--- src/rtl/zest_pkg.sv ---
// Shared constants, saturation helpers and FSM state type for z_state_estimator.
package zest_pkg;

    localparam int DW_DEFAULT = 16;
    localparam logic signed [DW_DEFAULT-1:0] SAT_MAX = {1'b0, {(DW_DEFAULT-1){1'b1}}};
    localparam logic signed [DW_DEFAULT-1:0] SAT_MIN = {1'b1, {(DW_DEFAULT-1){1'b0}}};

    typedef enum logic {
        FILL = 1'b0,
        RUN  = 1'b1
    } zest_state_e;

    // Clamp a wide signed value into the range of a w-bit signed word.
    function automatic logic signed [63:0] sat(input logic signed [63:0] v, input int w);
        logic signed [63:0] hi;
        logic signed [63:0] lo;
        hi = (64'sd1 <<< (w - 1)) - 64'sd1;
        lo = -hi - 64'sd1;
        if (v > hi) return hi;
        if (v < lo) return lo;
        return v;
    endfunction

    function automatic logic is_sat(input logic signed [63:0] v, input int w);
        return sat(v, w) != v;
    endfunction

endpackage

--- src/rtl/zest_boxcar.sv ---
// Boxcar history for z_state_estimator: N-deep circular sample buffer,
// write pointer, saturating fill count and running window sum.
module zest_boxcar #(
    parameter int DW       = 16,
    parameter int AVG_LOG2 = 2
) (
    input  logic                         clk,
    input  logic                         rst_n,
    input  logic                         clear,
    input  logic                         wr_en,
    input  logic signed [DW-1:0]         wr_data,
    output logic signed [DW+AVG_LOG2-1:0] sum,
    output logic [AVG_LOG2:0]            fill_cnt
);

    localparam int unsigned N  = 1 << AVG_LOG2;
    localparam int          SW = DW + AVG_LOG2;
    localparam int          CW = AVG_LOG2 + 1;

    logic signed [DW-1:0] mem_q [N];
    logic signed [DW-1:0] mem_d [N];
    logic [AVG_LOG2-1:0]  wptr_q, wptr_d;
    logic [CW-1:0]        cnt_q, cnt_d;
    logic signed [SW-1:0] sum_q, sum_d;

    // Unwritten slots hold zero, so the oldest-sample subtraction is correct while filling.
    always_comb begin
        mem_d  = mem_q;
        wptr_d = wptr_q;
        cnt_d  = cnt_q;
        sum_d  = sum_q;
        if (clear) begin
            for (int unsigned i = 0; i < N; i++) mem_d[i] = '0;
            wptr_d = '0;
            cnt_d  = '0;
            sum_d  = '0;
        end else if (wr_en) begin
            mem_d[wptr_q] = wr_data;
            sum_d         = sum_q + SW'(wr_data) - SW'(mem_q[wptr_q]);
            wptr_d        = wptr_q + 1'b1;
            cnt_d         = (cnt_q == CW'(N)) ? cnt_q : cnt_q + 1'b1;
        end
    end

    always_ff @(posedge clk or negedge rst_n) begin
        if (!rst_n) begin
            for (int unsigned i = 0; i < N; i++) mem_q[i] <= '0;
            wptr_q <= '0;
            cnt_q  <= '0;
            sum_q  <= '0;
        end else begin
            mem_q  <= mem_d;
            wptr_q <= wptr_d;
            cnt_q  <= cnt_d;
            sum_q  <= sum_d;
        end
    end

    assign sum      = sum_q;
    assign fill_cnt = cnt_q;

endmodule

--- src/rtl/z_state_estimator.sv ---
// Vertical-position sensor front-end: boxcar average, setpoint subtract, velocity differencer.
// Optional outlier rejection enabled by defining ZEST_OUTLIER_REJECT_EN.
module z_state_estimator
    import zest_pkg::*;
#(
    parameter int DW         = DW_DEFAULT,
    parameter int AVG_LOG2   = 2,
    parameter int VEL_SHIFT  = 0,
    parameter int OUTLIER_TH = 1000
) (
    input  logic                 clk,
    input  logic                 rst_n,
    input  logic                 adc_valid,
    input  logic signed [DW-1:0] adc_data,
    input  logic signed [DW-1:0] z_ref,
    input  logic                 clear,
    output logic signed [DW-1:0] z_pos,
    output logic signed [DW-1:0] z_vel,
    output logic                 est_valid,
    output logic                 primed,
    output logic                 sat_event,
    output logic [7:0]           reject_cnt
);

    localparam int unsigned N  = 1 << AVG_LOG2;
    localparam int          SW = DW + AVG_LOG2;
    localparam int          CW = AVG_LOG2 + 1;

`ifdef ZEST_OUTLIER_REJECT_EN
    localparam bit OUTLIER_EN = 1'b1;
`else
    localparam bit OUTLIER_EN = 1'b0;
`endif

    zest_state_e          state_q, state_d;
    logic                 accept, reject, nth;
    logic signed [DW-1:0] sample_in;
    logic signed [SW-1:0] sum;
    logic [CW-1:0]        fill_cnt;
    logic signed [63:0]   dev;

    logic                 v1_q, v1_d;
    logic                 first1_q, first1_d;
    logic signed [DW-1:0] zref_q, zref_d;
    logic signed [DW-1:0] last_q, last_d;
    logic [7:0]           rej_q, rej_d;

    logic signed [DW-1:0] avg, pos;
    logic signed [63:0]   pos_raw, vel_raw;
    logic                 pos_clamped, vel_clamped;

    logic signed [DW-1:0] z_pos_q, z_pos_d;
    logic signed [DW-1:0] z_vel_q, z_vel_d;
    logic signed [DW-1:0] pos_prev_q, pos_prev_d;
    logic                 est_q, est_d;
    logic                 sat_q, sat_d;

    zest_boxcar #(
        .DW       (DW),
        .AVG_LOG2 (AVG_LOG2)
    ) u_boxcar (
        .clk      (clk),
        .rst_n    (rst_n),
        .clear    (clear),
        .wr_en    (accept),
        .wr_data  (sample_in),
        .sum      (sum),
        .fill_cnt (fill_cnt)
    );

    // Stage 1: acceptance, outlier substitution, FSM and setpoint capture.
    always_comb begin
        accept = adc_valid && !clear;
        dev    = 64'(adc_data) - 64'(last_q);
        if (dev < 0) dev = -dev;
        reject    = OUTLIER_EN && accept && (state_q == RUN) && (dev > 64'(OUTLIER_TH));
        sample_in = reject ? last_q : adc_data;
        nth       = accept && (state_q == FILL) && (fill_cnt == CW'(N - 1));

        state_d = state_q;
        if (clear)    state_d = FILL;
        else if (nth) state_d = RUN;

        v1_d     = accept && ((state_q == RUN) || nth);
        first1_d = nth;
        zref_d   = accept ? z_ref : zref_q;
        last_d   = accept ? sample_in : last_q;
        rej_d    = (reject && (rej_q != 8'hFF)) ? rej_q + 8'd1 : rej_q;
    end

    // Stages 2/3: average, position error, velocity and output register update.
    always_comb begin
        avg         = DW'(sum >>> AVG_LOG2);
        pos_raw     = 64'(avg) - 64'(zref_q);
        pos         = DW'(sat(pos_raw, DW));
        pos_clamped = is_sat(pos_raw, DW);
        vel_raw     = first1_q ? 64'sd0 : ((64'(pos) - 64'(pos_prev_q)) <<< VEL_SHIFT);
        vel_clamped = is_sat(vel_raw, DW);

        est_d      = v1_q && !clear;
        z_pos_d    = z_pos_q;
        z_vel_d    = z_vel_q;
        pos_prev_d = pos_prev_q;
        sat_d      = 1'b0;
        if (est_d) begin
            z_pos_d    = pos;
            z_vel_d    = DW'(sat(vel_raw, DW));
            pos_prev_d = pos;
            sat_d      = pos_clamped || vel_clamped;
        end
    end

    always_ff @(posedge clk or negedge rst_n) begin
        if (!rst_n) begin
            state_q    <= FILL;
            v1_q       <= 1'b0;
            first1_q   <= 1'b0;
            zref_q     <= '0;
            last_q     <= '0;
            rej_q      <= '0;
            z_pos_q    <= '0;
            z_vel_q    <= '0;
            pos_prev_q <= '0;
            est_q      <= 1'b0;
            sat_q      <= 1'b0;
        end else begin
            state_q    <= state_d;
            v1_q       <= v1_d;
            first1_q   <= first1_d;
            zref_q     <= zref_d;
            last_q     <= last_d;
            rej_q      <= rej_d;
            z_pos_q    <= z_pos_d;
            z_vel_q    <= z_vel_d;
            pos_prev_q <= pos_prev_d;
            est_q      <= est_d;
            sat_q      <= sat_d;
        end
    end

    assign z_pos      = z_pos_q;
    assign z_vel      = z_vel_q;
    assign est_valid  = est_q;
    assign sat_event  = sat_q;
    assign primed     = (state_q == RUN);
    assign reject_cnt = rej_q;

endmodule

--- config.mk ---
export PLATFORM = asap7
export DESIGN_NAME = z_state_estimator
export DESIGN_NICKNAME = d
export VERILOG_FILES = /design/src/rtl/zest_pkg.sv /design/src/rtl/zest_boxcar.sv /design/src/rtl/z_state_estimator.sv
export SDC_FILE = /design/constraint.sdc
export NUM_CORES = 1
export LEC_CHECK = 0
export ABC_AREA = 1
export ABC_CLOCK_PERIOD_IN_PS = 1050
export BUFFER_PORTS_ARGS = -buffer_cell BUFx2_ASAP7_75t_R
export CORE_MARGIN = 1
export CORE_UTILIZATION = 54
export CORNER = TC
export CTS_CLUSTER_DIAMETER = 5
export CTS_CLUSTER_SIZE = 25
export DETAILED_ROUTE_END_ITERATION = 6
export PLACE_DENSITY_LB_ADDON = 0.1
export REMOVE_ABC_BUFFERS = 1
export SYNTH_ARGS = -nofsm -noshare
export SYNTH_HDL_FRONTEND = slang
export SYNTH_SLANG_ARGS = --single-unit
--- constraint.sdc ---
# times in ps, capacitances in fF
create_clock -name clk -period 1050 [get_ports clk]
set_input_delay 105 -clock clk [delete_from_list [all_inputs] [get_ports clk]]
set_output_delay 105 -clock clk [all_outputs]
set_load 1 [all_outputs]
# After elaboration in Yosys (flattened, before gate mapping)
# Index checks and enable logic that the tools add are counted.
# classes
add_sub_neg	6
order_cmp	6
eq_ne	5
mux	38
bitwise	2
reduce_logical	12
# op_table
op	count
two-way mux 64 bit	11
two-way mux 16 bit	5
bitwise mux 64 bit	1
greater-than comparator 64 x 16 -> 1 bit (second input constant)	1
less-than comparator 64 x 16 -> 1 bit (second input constant)	1
!= test 64 x 17 -> 1 bit	1
!= test 64 bit	1
two-way mux 18 bit	2
subtractor 16 x 16 -> 17 bit	2
binary-select mux 16 bit (select 2 bit)	1
demux 16 bit (select 2 bit)	1
adder 18 x 16 -> 18 bit	1
subtractor 18 x 16 -> 18 bit	1
greater-than comparator 17 x 16 -> 1 bit (second input constant)	1
less-than comparator 17 x 16 -> 1 bit (second input constant)	1
two-way mux 1 bit	12
two-way mux 3 bit	3
logical AND 1 bit	6
two-way mux 2 bit	2
nonzero test 2 bit	2
adder 3 x 1 -> 3 bit (second input constant)	1
== test 3 x 2 -> 1 bit (second input constant)	1
== test 3 bit (second input constant)	1
greater-or-equal comparator 3 bit (second input constant)	1
other kinds (8)	9
# word_totals
regBits	140
input_bits	36
output_inout_bits	43
word_cells	84

# Depth between registers and ports, before layout
# Gate-level depths: netlist of the first run.
# depth
depth_word	16
mapped_depth	34
depth_no_buf	34

# By module
# From an unflattened synthesis of the first run, not the netlist that was laid out.
# unflattened
hier_cells	1149
area_unflattened_um2	149.751
# modules_own_cells
module	n_inst	cells_each	area_each_um2	seq_area_each_um2
zest_boxcar	1	561	78.411	32.980
z_state_estimator	1	588	71.340	20.091

# Worst setup path after synthesis of the first run
# No wires, ideal clock.
# synth_timing
path_type	flip-flop to flip-flop
startpoint	register u_boxcar.sum_q[3] (netlist: u_boxcar.sum[3])
endpoint	register z_vel_q[2] (netlist: z_vel[2])
setup_ps	28.2
arrival_time_ps	892.8
required_ps	1021.8
slack_ps	129.0
stages_incl_launch_ff	34
path_buffers	0
synth_period_minus_slack_ps	921.0
path_cell_list	DFFASRHQNx1 INVx1 AOI22x1 AOI21x1 NAND2x2 NAND2x2 AOI21x1 OAI21x1 AND2x2 OA22x2 FAx1 NOR2x2 INVx2 AO21x1 NAND2x1 MAJx2 AOI21x1 NOR2x1 OAI21x1 OAI21x1 AOI21x1 OAI21x1 NAND2x1 OAI21x1 NOR2x1 AO21x1 FAx1 INVx1 AND3x1 NOR2x1 INVx2 AO21x1 AO21x1 AOI22x1
# synth_via
elab_chain_len	14
elab_cells_between_ends	21
classes_between	2 x add/sub; 4 x order compare; 15 x mux
# synth_rtl
item	line	text
start, declared	zest_boxcar.sv:24	logic signed [SW-1:0] sum_q, sum_d;
start signal, assigned	zest_boxcar.sv:55	sum_q <= sum_d;
subtractor 16 x 16 -> 17 bit (*)	z_state_estimator.sv:94	pos_raw = 64'(avg) - 64'(zref_q);
less-than comparator 17 x 16 -> 1 bit	zest_pkg.sv:20	if (v < lo) return lo;
two-way mux 1 bit (2 in series)	zest_pkg.sv:20	
two-way mux 64 bit	n/a	
two-way mux 64 bit (*)	zest_pkg.sv:20	
subtractor 16 x 16 -> 17 bit (*)	z_state_estimator.sv:97	vel_raw = first1_q ? 64'sd0 : ((64'(pos) - 64'(pos_prev_q)) <<< VEL_SHIFT);
two-way mux 64 bit (*)	z_state_estimator.sv:97	
less-than comparator 64 x 16 -> 1 bit	zest_pkg.sv:20	
two-way mux 1 bit (2 in series)	zest_pkg.sv:20	
two-way mux 1 bit	z_state_estimator.sv:105	if (est_d) begin
two-way mux 16 bit	zest_pkg.sv:21	return v;
two-way mux 16 bit (*)	zest_pkg.sv:20	
end signal, assigned	z_state_estimator.sv:134	z_vel_q <= z_vel_d;
end, declared	z_state_estimator.sv:53	logic signed [DW-1:0] z_vel_q, z_vel_d;
# Mark *: on every way between the ends. The rest lies on a longest branch, timed or not. The select of a mux whose other input is x is not followed.
# A chain may end at the register's enable or synchronous reset.

# Final worst setup path of the first run
# layout_timing
startpoint	register u_boxcar.sum_q[6] (netlist: u_boxcar.sum[6])
endpoint	register z_vel_q[2] (netlist: z_vel[2])
# The elaborated chain is that of the path after synthesis.

==> impl_metrics.ini, run 1 <==
[critical_path]
cp_common_cell = OAI21x1
slowest_delay_ps = 102
crit_path_start_kind = flip-flop
cp-end-kind = flip-flop
crit_required_ps = 1111
worstSetupPathType = flip-flop to flip-flop
crit_fanout = 12
arrival_ps = 1054
path_delay_family = compound AO/OA/AOI/OAI gates
worst-path-buf-inv = 2
slowest_stage = FAx1

[cts]
clock-sinks = 140
hold_buffers = 0
cts_root_buf = BUFx4
cts_max_path_buffers = 2
clk_latency_ps = 86
cts_tree = built
clk_pin_slew_ps = 19
cts_setup_buffers = 0
h-tree-depth = 4
cts_made_buffers = 17
cts_resized = 0

[sta]
setup_viol = 0
fin_worst_skew_ps = 7.22
period_share_pct = 94.6
worst_pin_slew_ps = 278
period_needed_ps = 994
maxSlewViolCount = 0
fmax_mhz = 1010
setup_tns_ps = 0
rsz0062_at_grt = no
hold_viol_final = 0
relSlewSlack_pct = 13.0

[yosys]
synth-seq-cells = 140
synth_common_cells = 210 x INVx1, 140 x DFFASRHQNx1, 116 x NOR2x1
yosys_warnings = 1
synth_top_area_share_pct = 38.9
synth_cells = 1025
synth_comb_area_leader = compound AO/OA/AOI/OAI gates
synth-compound-area-share_pct = 26.0
async_flop_share_pct = 100
synth_seq_area_share_pct = 38.9
synthesis.area_um2 = 136
ys.flop_type = DFFASRHQNx1
synthTopCellsByArea = DFFASRHQNx1 39%, AO22x1 8.1%, NOR2x1 7.4%, INVx1 6.7%, AOI21x1 4.2%
synth.most_common_cell = INVx1
synth_xor_area_share_pct = 4.06
synth_fa_ha_area_share_pct = 4.07
yosys.area_share.simple_pct = 17.5
synth_cell_types = 41
synth_largest_area_cell = DFFASRHQNx1
synth.avg_cell_area_um2 = 0.133

[floorplanning]
io_pins = 79
die_w_um = 17.9
dieArea_um2 = 320
num_rows = 58
initial_core_util_pct = 55.1
die_h_um = 17.9
core_area_um2 = 248

[status]
status = finished clean

[routing]
dr_wl_m4_um = 184
wire_per_inst_um = 1.90
vias = 9145
ant_nets = 0
dr.pass1.iters = 4
wirelength_um = 2570
drt-m2-wl_um = 977
route.detailed.drc = 0
dr.first_iter.drc_count = 191
wl_m3_um = 1340
routed_via_density = 6.75

[flow_run]
max_cap_viol_count = 0

[grt]
track_usage_pct = 10.0
grt_pass1_vias = 8513
grt_overflow = 0
grt_max_degree = 78
grt_first_pass_wirelength_um = 4190

[placement]
gp_congestion = 0.565
hpwl_um = 1910
io_buffer_count = 70

[power]
power_density_nw_per_um2 = 7710
pwr-share-comb_pct = 70.2
swShare_pct = 49.5
p_int_mw = 0.604
switchingPower_mw = 0.592
sequentialPowerShare_pct = 16.5
power_frac_clock_pct = 13.3
ir_drop_v = 0.00485
p_leak_nw = 93.6

[layout]
num_antenna_cells = 0
drive_above_1_share_pct = 18.9
fin_util_pct = 62.6
nFillCells = 1409
fin_nets = 1286
area_growth_pct = 13.6

[hold_path]
hp-class = input pin to asynchronous set/reset pin
==> cells by family (layout without fill, tap and decap cells) <==
logic type / after synthesis / in the layout
AND/OR/NAND/NOR: 261 / 261
XOR/XNOR: 34 / 34
adder cells (fa/ha/maj): 29 / 29
flip-flops: 140 / 140
buffers and inverters: 259 / 327
other: 2 / 148
AO/OA/AOI/OAI: 300 / 300
==> layer usage <==
| metal | global-route usage [%] | vias up | part of all wire (%) |
|---|---|---|---|
| M2 | 23.1 | 5149 | 38 |
| M3 | 21.1 | 412 | 52 |
| M4 | 2.03 | 61 | 7.2 |
| M7 | 0 | - | 0 |
| M5 | 2.54 | 0 | 2.5 |
| M1 | - | 3523 | - |
| M6 | 0 | 0 | 0 |
==> layout make-up <==
type                            count  area, um2  share of cell area (%)
Clock buffer                       21       4.10                    2.64
Clock inverter                     11       2.01                    1.30
Tie cell                          148       6.47                    4.18
Inverter                          218       9.67                    6.24
Sequential cell                   140       53.1                    34.2
Multi-Input combinational cell    624       70.6                    45.5
Timing Repair Buffer               77       5.74                    3.71
Tap cell                          116       3.38                    2.18
==> cells in the final DEF (no fill, tap or decap), drive strengths merged, types with 12 or more instances in the layout <==
cell type	n
FA	24
NAND2	62
AOI22	13
NOR2	119
AO21	61
AO22	84
AO32	14
OR2	17
OA21	12
AO221	15
XOR2	19
INV	225
AOI21	49
TIEHI	140
AND2	36
OAI21	39
DFFASRHQN	140
XNOR2	15
BUF	98
==> flip-flops by register name, summed over array words and instances (netlist names), 2 cells and up <==
| signal | count |
|---|---|
| u_boxcar.mem_q | 64 |
| u_boxcar.sum | 18 |
| pos_prev_q | 16 |
| z_vel | 16 |
| zref_q | 16 |
| u_boxcar.fill_cnt | 3 |
| u_boxcar.wptr_q | 2 |
==> worst paths after layout <==
path	startpoint	endpoint	slack [ps]	cells after the start
min in group clk	z_ref[0]	zref_q[0]	38	2
setup reg to reg	u_boxcar.sum[6]	z_vel[2]	56	32
hold / removal	rst_n	u_boxcar.mem_q[33]	33	1
max in group asynchronous	rst_n	u_boxcar.sum[14]	834	2
hold reg to reg	z_vel[8]	z_vel[8]	58	1
setup / recovery	u_boxcar.sum[6]	z_vel[2]	56	32
==> per-stage QoR <==
step	setup WS (ps)	area, um2	std cells	total power [mW]	hold slack, ps
detailed placement	60.7	149	1323	1.04	58.6
CTS	52.8	155	1355	1.20	37.7
floorplan	104	140	1130	0.939	56.4
global placement	78.2	149	1323	1.04	58.4
global route	6.82	155	1355	1.25	32.5
finish	56.2	155	1355	1.20	32.6
==> power groups by stage <==
stage	combinational, mW	sequential [mW]	clock, mW
2_1_floorplan	0.742	0.197	0
3_3_place_gp	0.840	0.200	0
3_5_place_dp	0.843	0.201	0
4_1_cts	0.844	0.198	0.161
5_1_grt	0.885	0.200	0.166
6_report	0.840	0.197	0.159
No activity file was read; power rests on OpenSTA's default activity.
==> inputs of run 2 (changes only) <==
--- a/config.mk
+++ b/config.mk
@@ -12,10 +12,11 @@
 export CORE_UTILIZATION = 54
 export CORNER = TC
 export CTS_CLUSTER_DIAMETER = 5
-export CTS_CLUSTER_SIZE = 25
 export DETAILED_ROUTE_END_ITERATION = 6
 export PLACE_DENSITY_LB_ADDON = 0.1
 export REMOVE_ABC_BUFFERS = 1
 export SYNTH_ARGS = -nofsm -noshare
 export SYNTH_HDL_FRONTEND = slang
+export SYNTH_HIERARCHICAL = 1
+export SYNTH_MINIMUM_KEEP_SIZE = 0
 export SYNTH_SLANG_ARGS = --single-unit
==> impl_metrics.ini, run 2 <==
[sta]
period_share_pct = 88.1
setup_tns_ps = 0
maxSlewViolCount = 0
setup_viol = 0
hold_viol_final = 0
period_needed_ps = 925
fmax_mhz = 1080
worst_pin_slew_ps = 272
rsz0062_at_grt = no
relSlewSlack_pct = 15.0
fin_worst_skew_ps = 5.39

[critical_path]
cp-end-kind = flip-flop
crit_required_ps = 1124
arrival_ps = 999
crit_fanout = 17
crit_path_start_kind = flip-flop
worstSetupPathType = flip-flop to flip-flop

[routing]
dr.pass1.iters = 4
wire_per_inst_um = 1.92
wirelength_um = 2830
ant_nets = 0
vias = 9935
dr.first_iter.drc_count = 158
route.detailed.drc = 0
routed_via_density = 6.74

[layout]
layout_commonest_cell = INVx1
fin_cells = 1473
final_cell_mix = 214 x INVx1, 140 x DFFASRHQNx1, 140 x TIEHIx1
multi_input_area_um2 = 82.3
area_growth_pct = 11.3
fin_nets = 1394
nFillCells = 1554
fin_area_um2 = 167
drive_above_1_share_pct = 19.8
seq_area_um2 = 53.1
top_register = u_boxcar/mem_q
largest_reg_flops = 64
num_antenna_cells = 0

[cts]
cts_root_buf = BUFx4
clk_pin_slew_ps = 17
cts_setup_buffers = 0
clock-sinks = 140
h-tree-depth = 4
cts_tree = built
clk_latency_ps = 85
cts_resized = 0
hold_buffers = 0
cts_max_path_buffers = 2
cts_made_buffers = 17

[floorplanning]
initial_core_util_pct = 54.8
die_w_um = 18.6
num_rows = 61
core_area_um2 = 273
die_h_um = 18.6
io_pins = 79
dieArea_um2 = 348

[placement]
placed_area_um2 = 161
gp_congestion = 0.565
hpwl_um = 2140
io_buffer_count = 70
dp_cells = 1441

[grt]
grt_pass1_vias = 9330
track_usage_pct = 10.3
grt_first_pass_wirelength_um = 4580
grt_max_degree = 73
grt_overflow = 0

[flow_run]
max_cap_viol_count = 0

[power]
ir_drop_v = 0.00444
p_leak_nw = 104
power_density_nw_per_um2 = 6100

[hold_path]
hp-class = input pin to flip-flop

[status]
status = finished clean

[yosys]
synthesis.area_um2 = 150
synth_cells = 1147
synth.avg_cell_area_um2 = 0.130
yosys_warnings = 33
-- run 2: cell count changes in the layout (fill, tap and decap cells not counted), sizes merged, moves of 12 or more --
cell,before,now
AND2,36,62
XOR2,19,48
NOR2,119,132
AOI21,49,84
AO32,14,1
OAI21,39,56
AO21,61,73
NAND2,62,75
AOI22,13,1
-- run 2: per-stage QoR --
stage	util (%)	worst slack [ps]	power [mW]	hold slack, ps
2_1_floorplan	-	191	0.784	55.8
6_report	61.0	125	1.02	39.7
4_1_cts	61.0	118	1.02	37.5
3_5_place_dp	59.0	120	0.869	57.7
5_1_grt	61.0	77.1	1.06	33.2
3_3_place_gp	59.0	141	0.864	57.8
-- run 2: area by class of cell --
type / instances / share of cell area (%)
clock inverter: 13 / 1.14
tie: 148 / 3.88
inverter: 226 / 6.10
timing repair buffer: 73 / 3.24
clock buffer: 19 / 2.27
tap: 122 / 2.13
sequential: 140 / 31.8
multi-input combinational: 732 / 49.4
-- run 2: power breakdown --
part / internal [mW] / total, mW / switching (mW)
Sequential: 0.153 / 0.176 / 0.0225
Combinational: 0.290 / 0.688 / 0.397
Clock: 0.0814 / 0.154 / 0.0722
Total: 0.525 / 1.02 / 0.492
-- run 2: final timing paths --
check	from	end	slack, ps	cells past startpoint
max in group asynchronous	rst_n	u_boxcar/sum[12]	812	2
worst min register to register	z_vel[15]	z_vel[15]	57	1
worst max register to register	u_boxcar/sum[4]	z_vel[3]	125	25
worst min-delay path	z_ref[11]	zref_q[11]	40	2
min in group asynchronous	rst_n	z_vel[2]	47	1
worst max-delay path	u_boxcar/sum[4]	z_vel[3]	125	25
-- run 2: worst max-delay path, stage by stage, from the launching register on --
cell and delay, ps:
DFFASRHQNx1 70, INVx1 52, NOR2x2 23, INVx1 17, OAI21x1 25, OAI21x1 33, AOI21x1 19, OAI21x1 23
AO221x1 28, OA21x2 24, FAx1 99, NOR2x2 72, INVx4 38, AO21x2 37, NAND2x2 14, MAJx2 29
AOI21x1 16, NOR2x1 18, OAI21x1 27, OAI21x1 28, NAND3x2 22, OAI21x1 17, AOI21x1 48, INVx3 17
AOI21x1 81, AOI21x1 27
-- run 2: per-layer routing --
layer | global-route usage (%) | wire [um]
M4 | 1.95 | 180
M2 | 22.7 | 1050
M6 | 0 | 0
M3 | 22.9 | 1540
M7 | 0 | 0
M5 | 2.51 | 67
==> inputs of run 3 (changes only) <==
--- a/config.mk
+++ b/config.mk
@@ -8,6 +8,7 @@
 export ABC_AREA = 1
 export ABC_CLOCK_PERIOD_IN_PS = 1050
 export BUFFER_PORTS_ARGS = -buffer_cell BUFx2_ASAP7_75t_R
+export CORE_ASPECT_RATIO = 1.25
 export CORE_MARGIN = 1
 export CORE_UTILIZATION = 54
 export CORNER = TC
==> impl_metrics.ini, run 3 (synthesis results as in run 2) <==
[layout]
area_growth_pct = 11.5
largest_reg_flops = 64
layout_commonest_cell = INVx1
fin_area_um2 = 167
seq_area_um2 = 53.1
fin_nets = 1397
final_cell_mix = 214 x INVx1, 140 x DFFASRHQNx1, 140 x TIEHIx1
top_register = u_boxcar/mem_q
num_antenna_cells = 0
multi_input_area_um2 = 82.3
drive_above_1_share_pct = 19.9
fin_cells = 1490
nFillCells = 1591

[floorplanning]
num_rows = 68
dieArea_um2 = 348
die_h_um = 20.6
initial_core_util_pct = 54.9
die_w_um = 16.9
core_area_um2 = 273
io_pins = 79

[status]
status = finished clean

[grt]
grt_first_pass_wirelength_um = 4690
grt_pass1_vias = 9514
grt_overflow = 0
track_usage_pct = 10.4
grt_max_degree = 89

[critical_path]
path_delay_family = compound AO/OA/AOI/OAI gates
arrival_ps = 963
crit_path_start_kind = flip-flop
cp_common_cell = OAI21x1
cp_num_cells = 24
cp-end-kind = flip-flop
slowest_stage = FAx1
crit_required_ps = 1125
slowest_delay_ps = 101
crit_fanout = 16
crit_chain = INVx1 -> NOR2x2 -> INVx1 -> OAI21x1 -> OAI21x1 -> AOI21x1 -> OAI21x1 -> AO221x1 -> OA21x2 -> FAx1 -> NOR2x2 -> BUFx3 -> OA21x2 -> MAJx2 -> AOI21x1 -> NOR2x1 -> OAI21x1 -> OAI21x1 -> NAND3x2 -> OAI21x1 -> AOI21x1 -> INVx3 -> AOI21x1 -> AOI21x1
worstSetupPathType = flip-flop to flip-flop
worstRegToRegCells = 24
worst-path-buf-inv = 4

[sta]
fin_worst_skew_ps = 5.39
worst_pin_slew_ps = 213
setup_tns_ps = 0
period_share_pct = 84.6
period_needed_ps = 888
relSlewSlack_pct = 33.5
maxSlewViolCount = 0
setup_viol = 0
hold_viol_final = 0
rsz0062_at_grt = no
fmax_mhz = 1130

[power]
ir_drop_v = 0.00262
power_density_nw_per_um2 = 6090
p_leak_nw = 105

[routing]
vias = 10000
routed_via_density = 6.71
wirelength_um = 2910
dr.first_iter.drc_count = 129
ant_nets = 0
dr.pass1.iters = 3
route.detailed.drc = 0
wire_per_inst_um = 1.95

[placement]
placed_area_um2 = 162
dp_cells = 1458
io_buffer_count = 70
gp_congestion = 0.576
hpwl_um = 2240

[cts]
clk_latency_ps = 85
cts_tree = built
cts_setup_buffers = 0
cts_resized = 0
hold_buffers = 0
cts_made_buffers = 17
cts_root_buf = BUFx4
h-tree-depth = 4
cts_max_path_buffers = 2
clk_pin_slew_ps = 16
clock-sinks = 140

[flow_run]
max_cap_viol_count = 0

[hold_path]
hp-class = input pin to asynchronous set/reset pin
==> run 3: changes by cell type in the layout (fill, tap and decap cells not counted), sizes merged <==
cell,delta
CKINVDC,-2
BUF,+5
==> run 3: per-layer routing <==
| layer | global-route usage, % | routed length, um | vias to the layer above |
|---|---|---|---|
| M1 | - | - | 3876 |
| M2 | 21.5 | 999 | 5637 |
| M3 | 24.0 | 1660 | 424 |
| M4 | 2.08 | 173 | 65 |
| M5 | 2.67 | 76 | 0 |
| M6 | 0 | 0 | 0 |
| M7 | 0 | 0 | - |
==> run 3: final timing paths <==
| path | startpoint | to | slack (ps) |
|---|---|---|---|
| min reg2reg | u_boxcar/sum[16] | u_boxcar/sum[16] | 58 |
| min in group clk | z_ref[13] | zref_q[13] | 40 |
| max reg2reg | u_boxcar/sum[4] | z_vel[12] | 162 |
| max in group asynchronous | rst_n | u_boxcar/sum[7] | 874 |
| min | rst_n | est_valid | 33 |
| max | u_boxcar/sum[4] | z_vel[12] | 162 |
==> run 3: final cells by class <==
type | count | share of cell area, %
Multi-Input combinational cell | 732 | 49.3
Sequential cell | 140 | 31.8
Inverter | 226 | 6.09
Tie cell | 148 | 3.88
Timing Repair Buffer | 76 | 3.42
Clock buffer | 21 | 2.41
Tap cell | 136 | 2.38
Clock inverter | 11 | 0.725
==> run 3: where the power goes <==
| group | internal [mW] | leakage [nW] | switching [mW] |
|---|---|---|---|
| registers | 0.153 | 21.8 | 0.0227 |
| logic | 0.291 | 75.6 | 0.398 |
| clock network | 0.0838 | 7.14 | 0.0681 |
| total | 0.528 | 105 | 0.489 |
==> run 3: per-stage QoR <==
| stage | power, mW | utilization (%) | worst slack [ps] | hold WS [ps] |
|---|---|---|---|---|
| final | 1.02 | 61.2 | 162 | 32.8 |
| after global placement | 0.866 | 59.3 | 175 | 57.7 |
| after global routing | 1.06 | 61.2 | 112 | 29.7 |
| after CTS | 1.02 | 61.2 | 156 | 35.1 |
| after floorplan | 0.784 | - | 191 | 55.8 |
| after detailed placement | 0.871 | 59.3 | 159 | 58.1 |
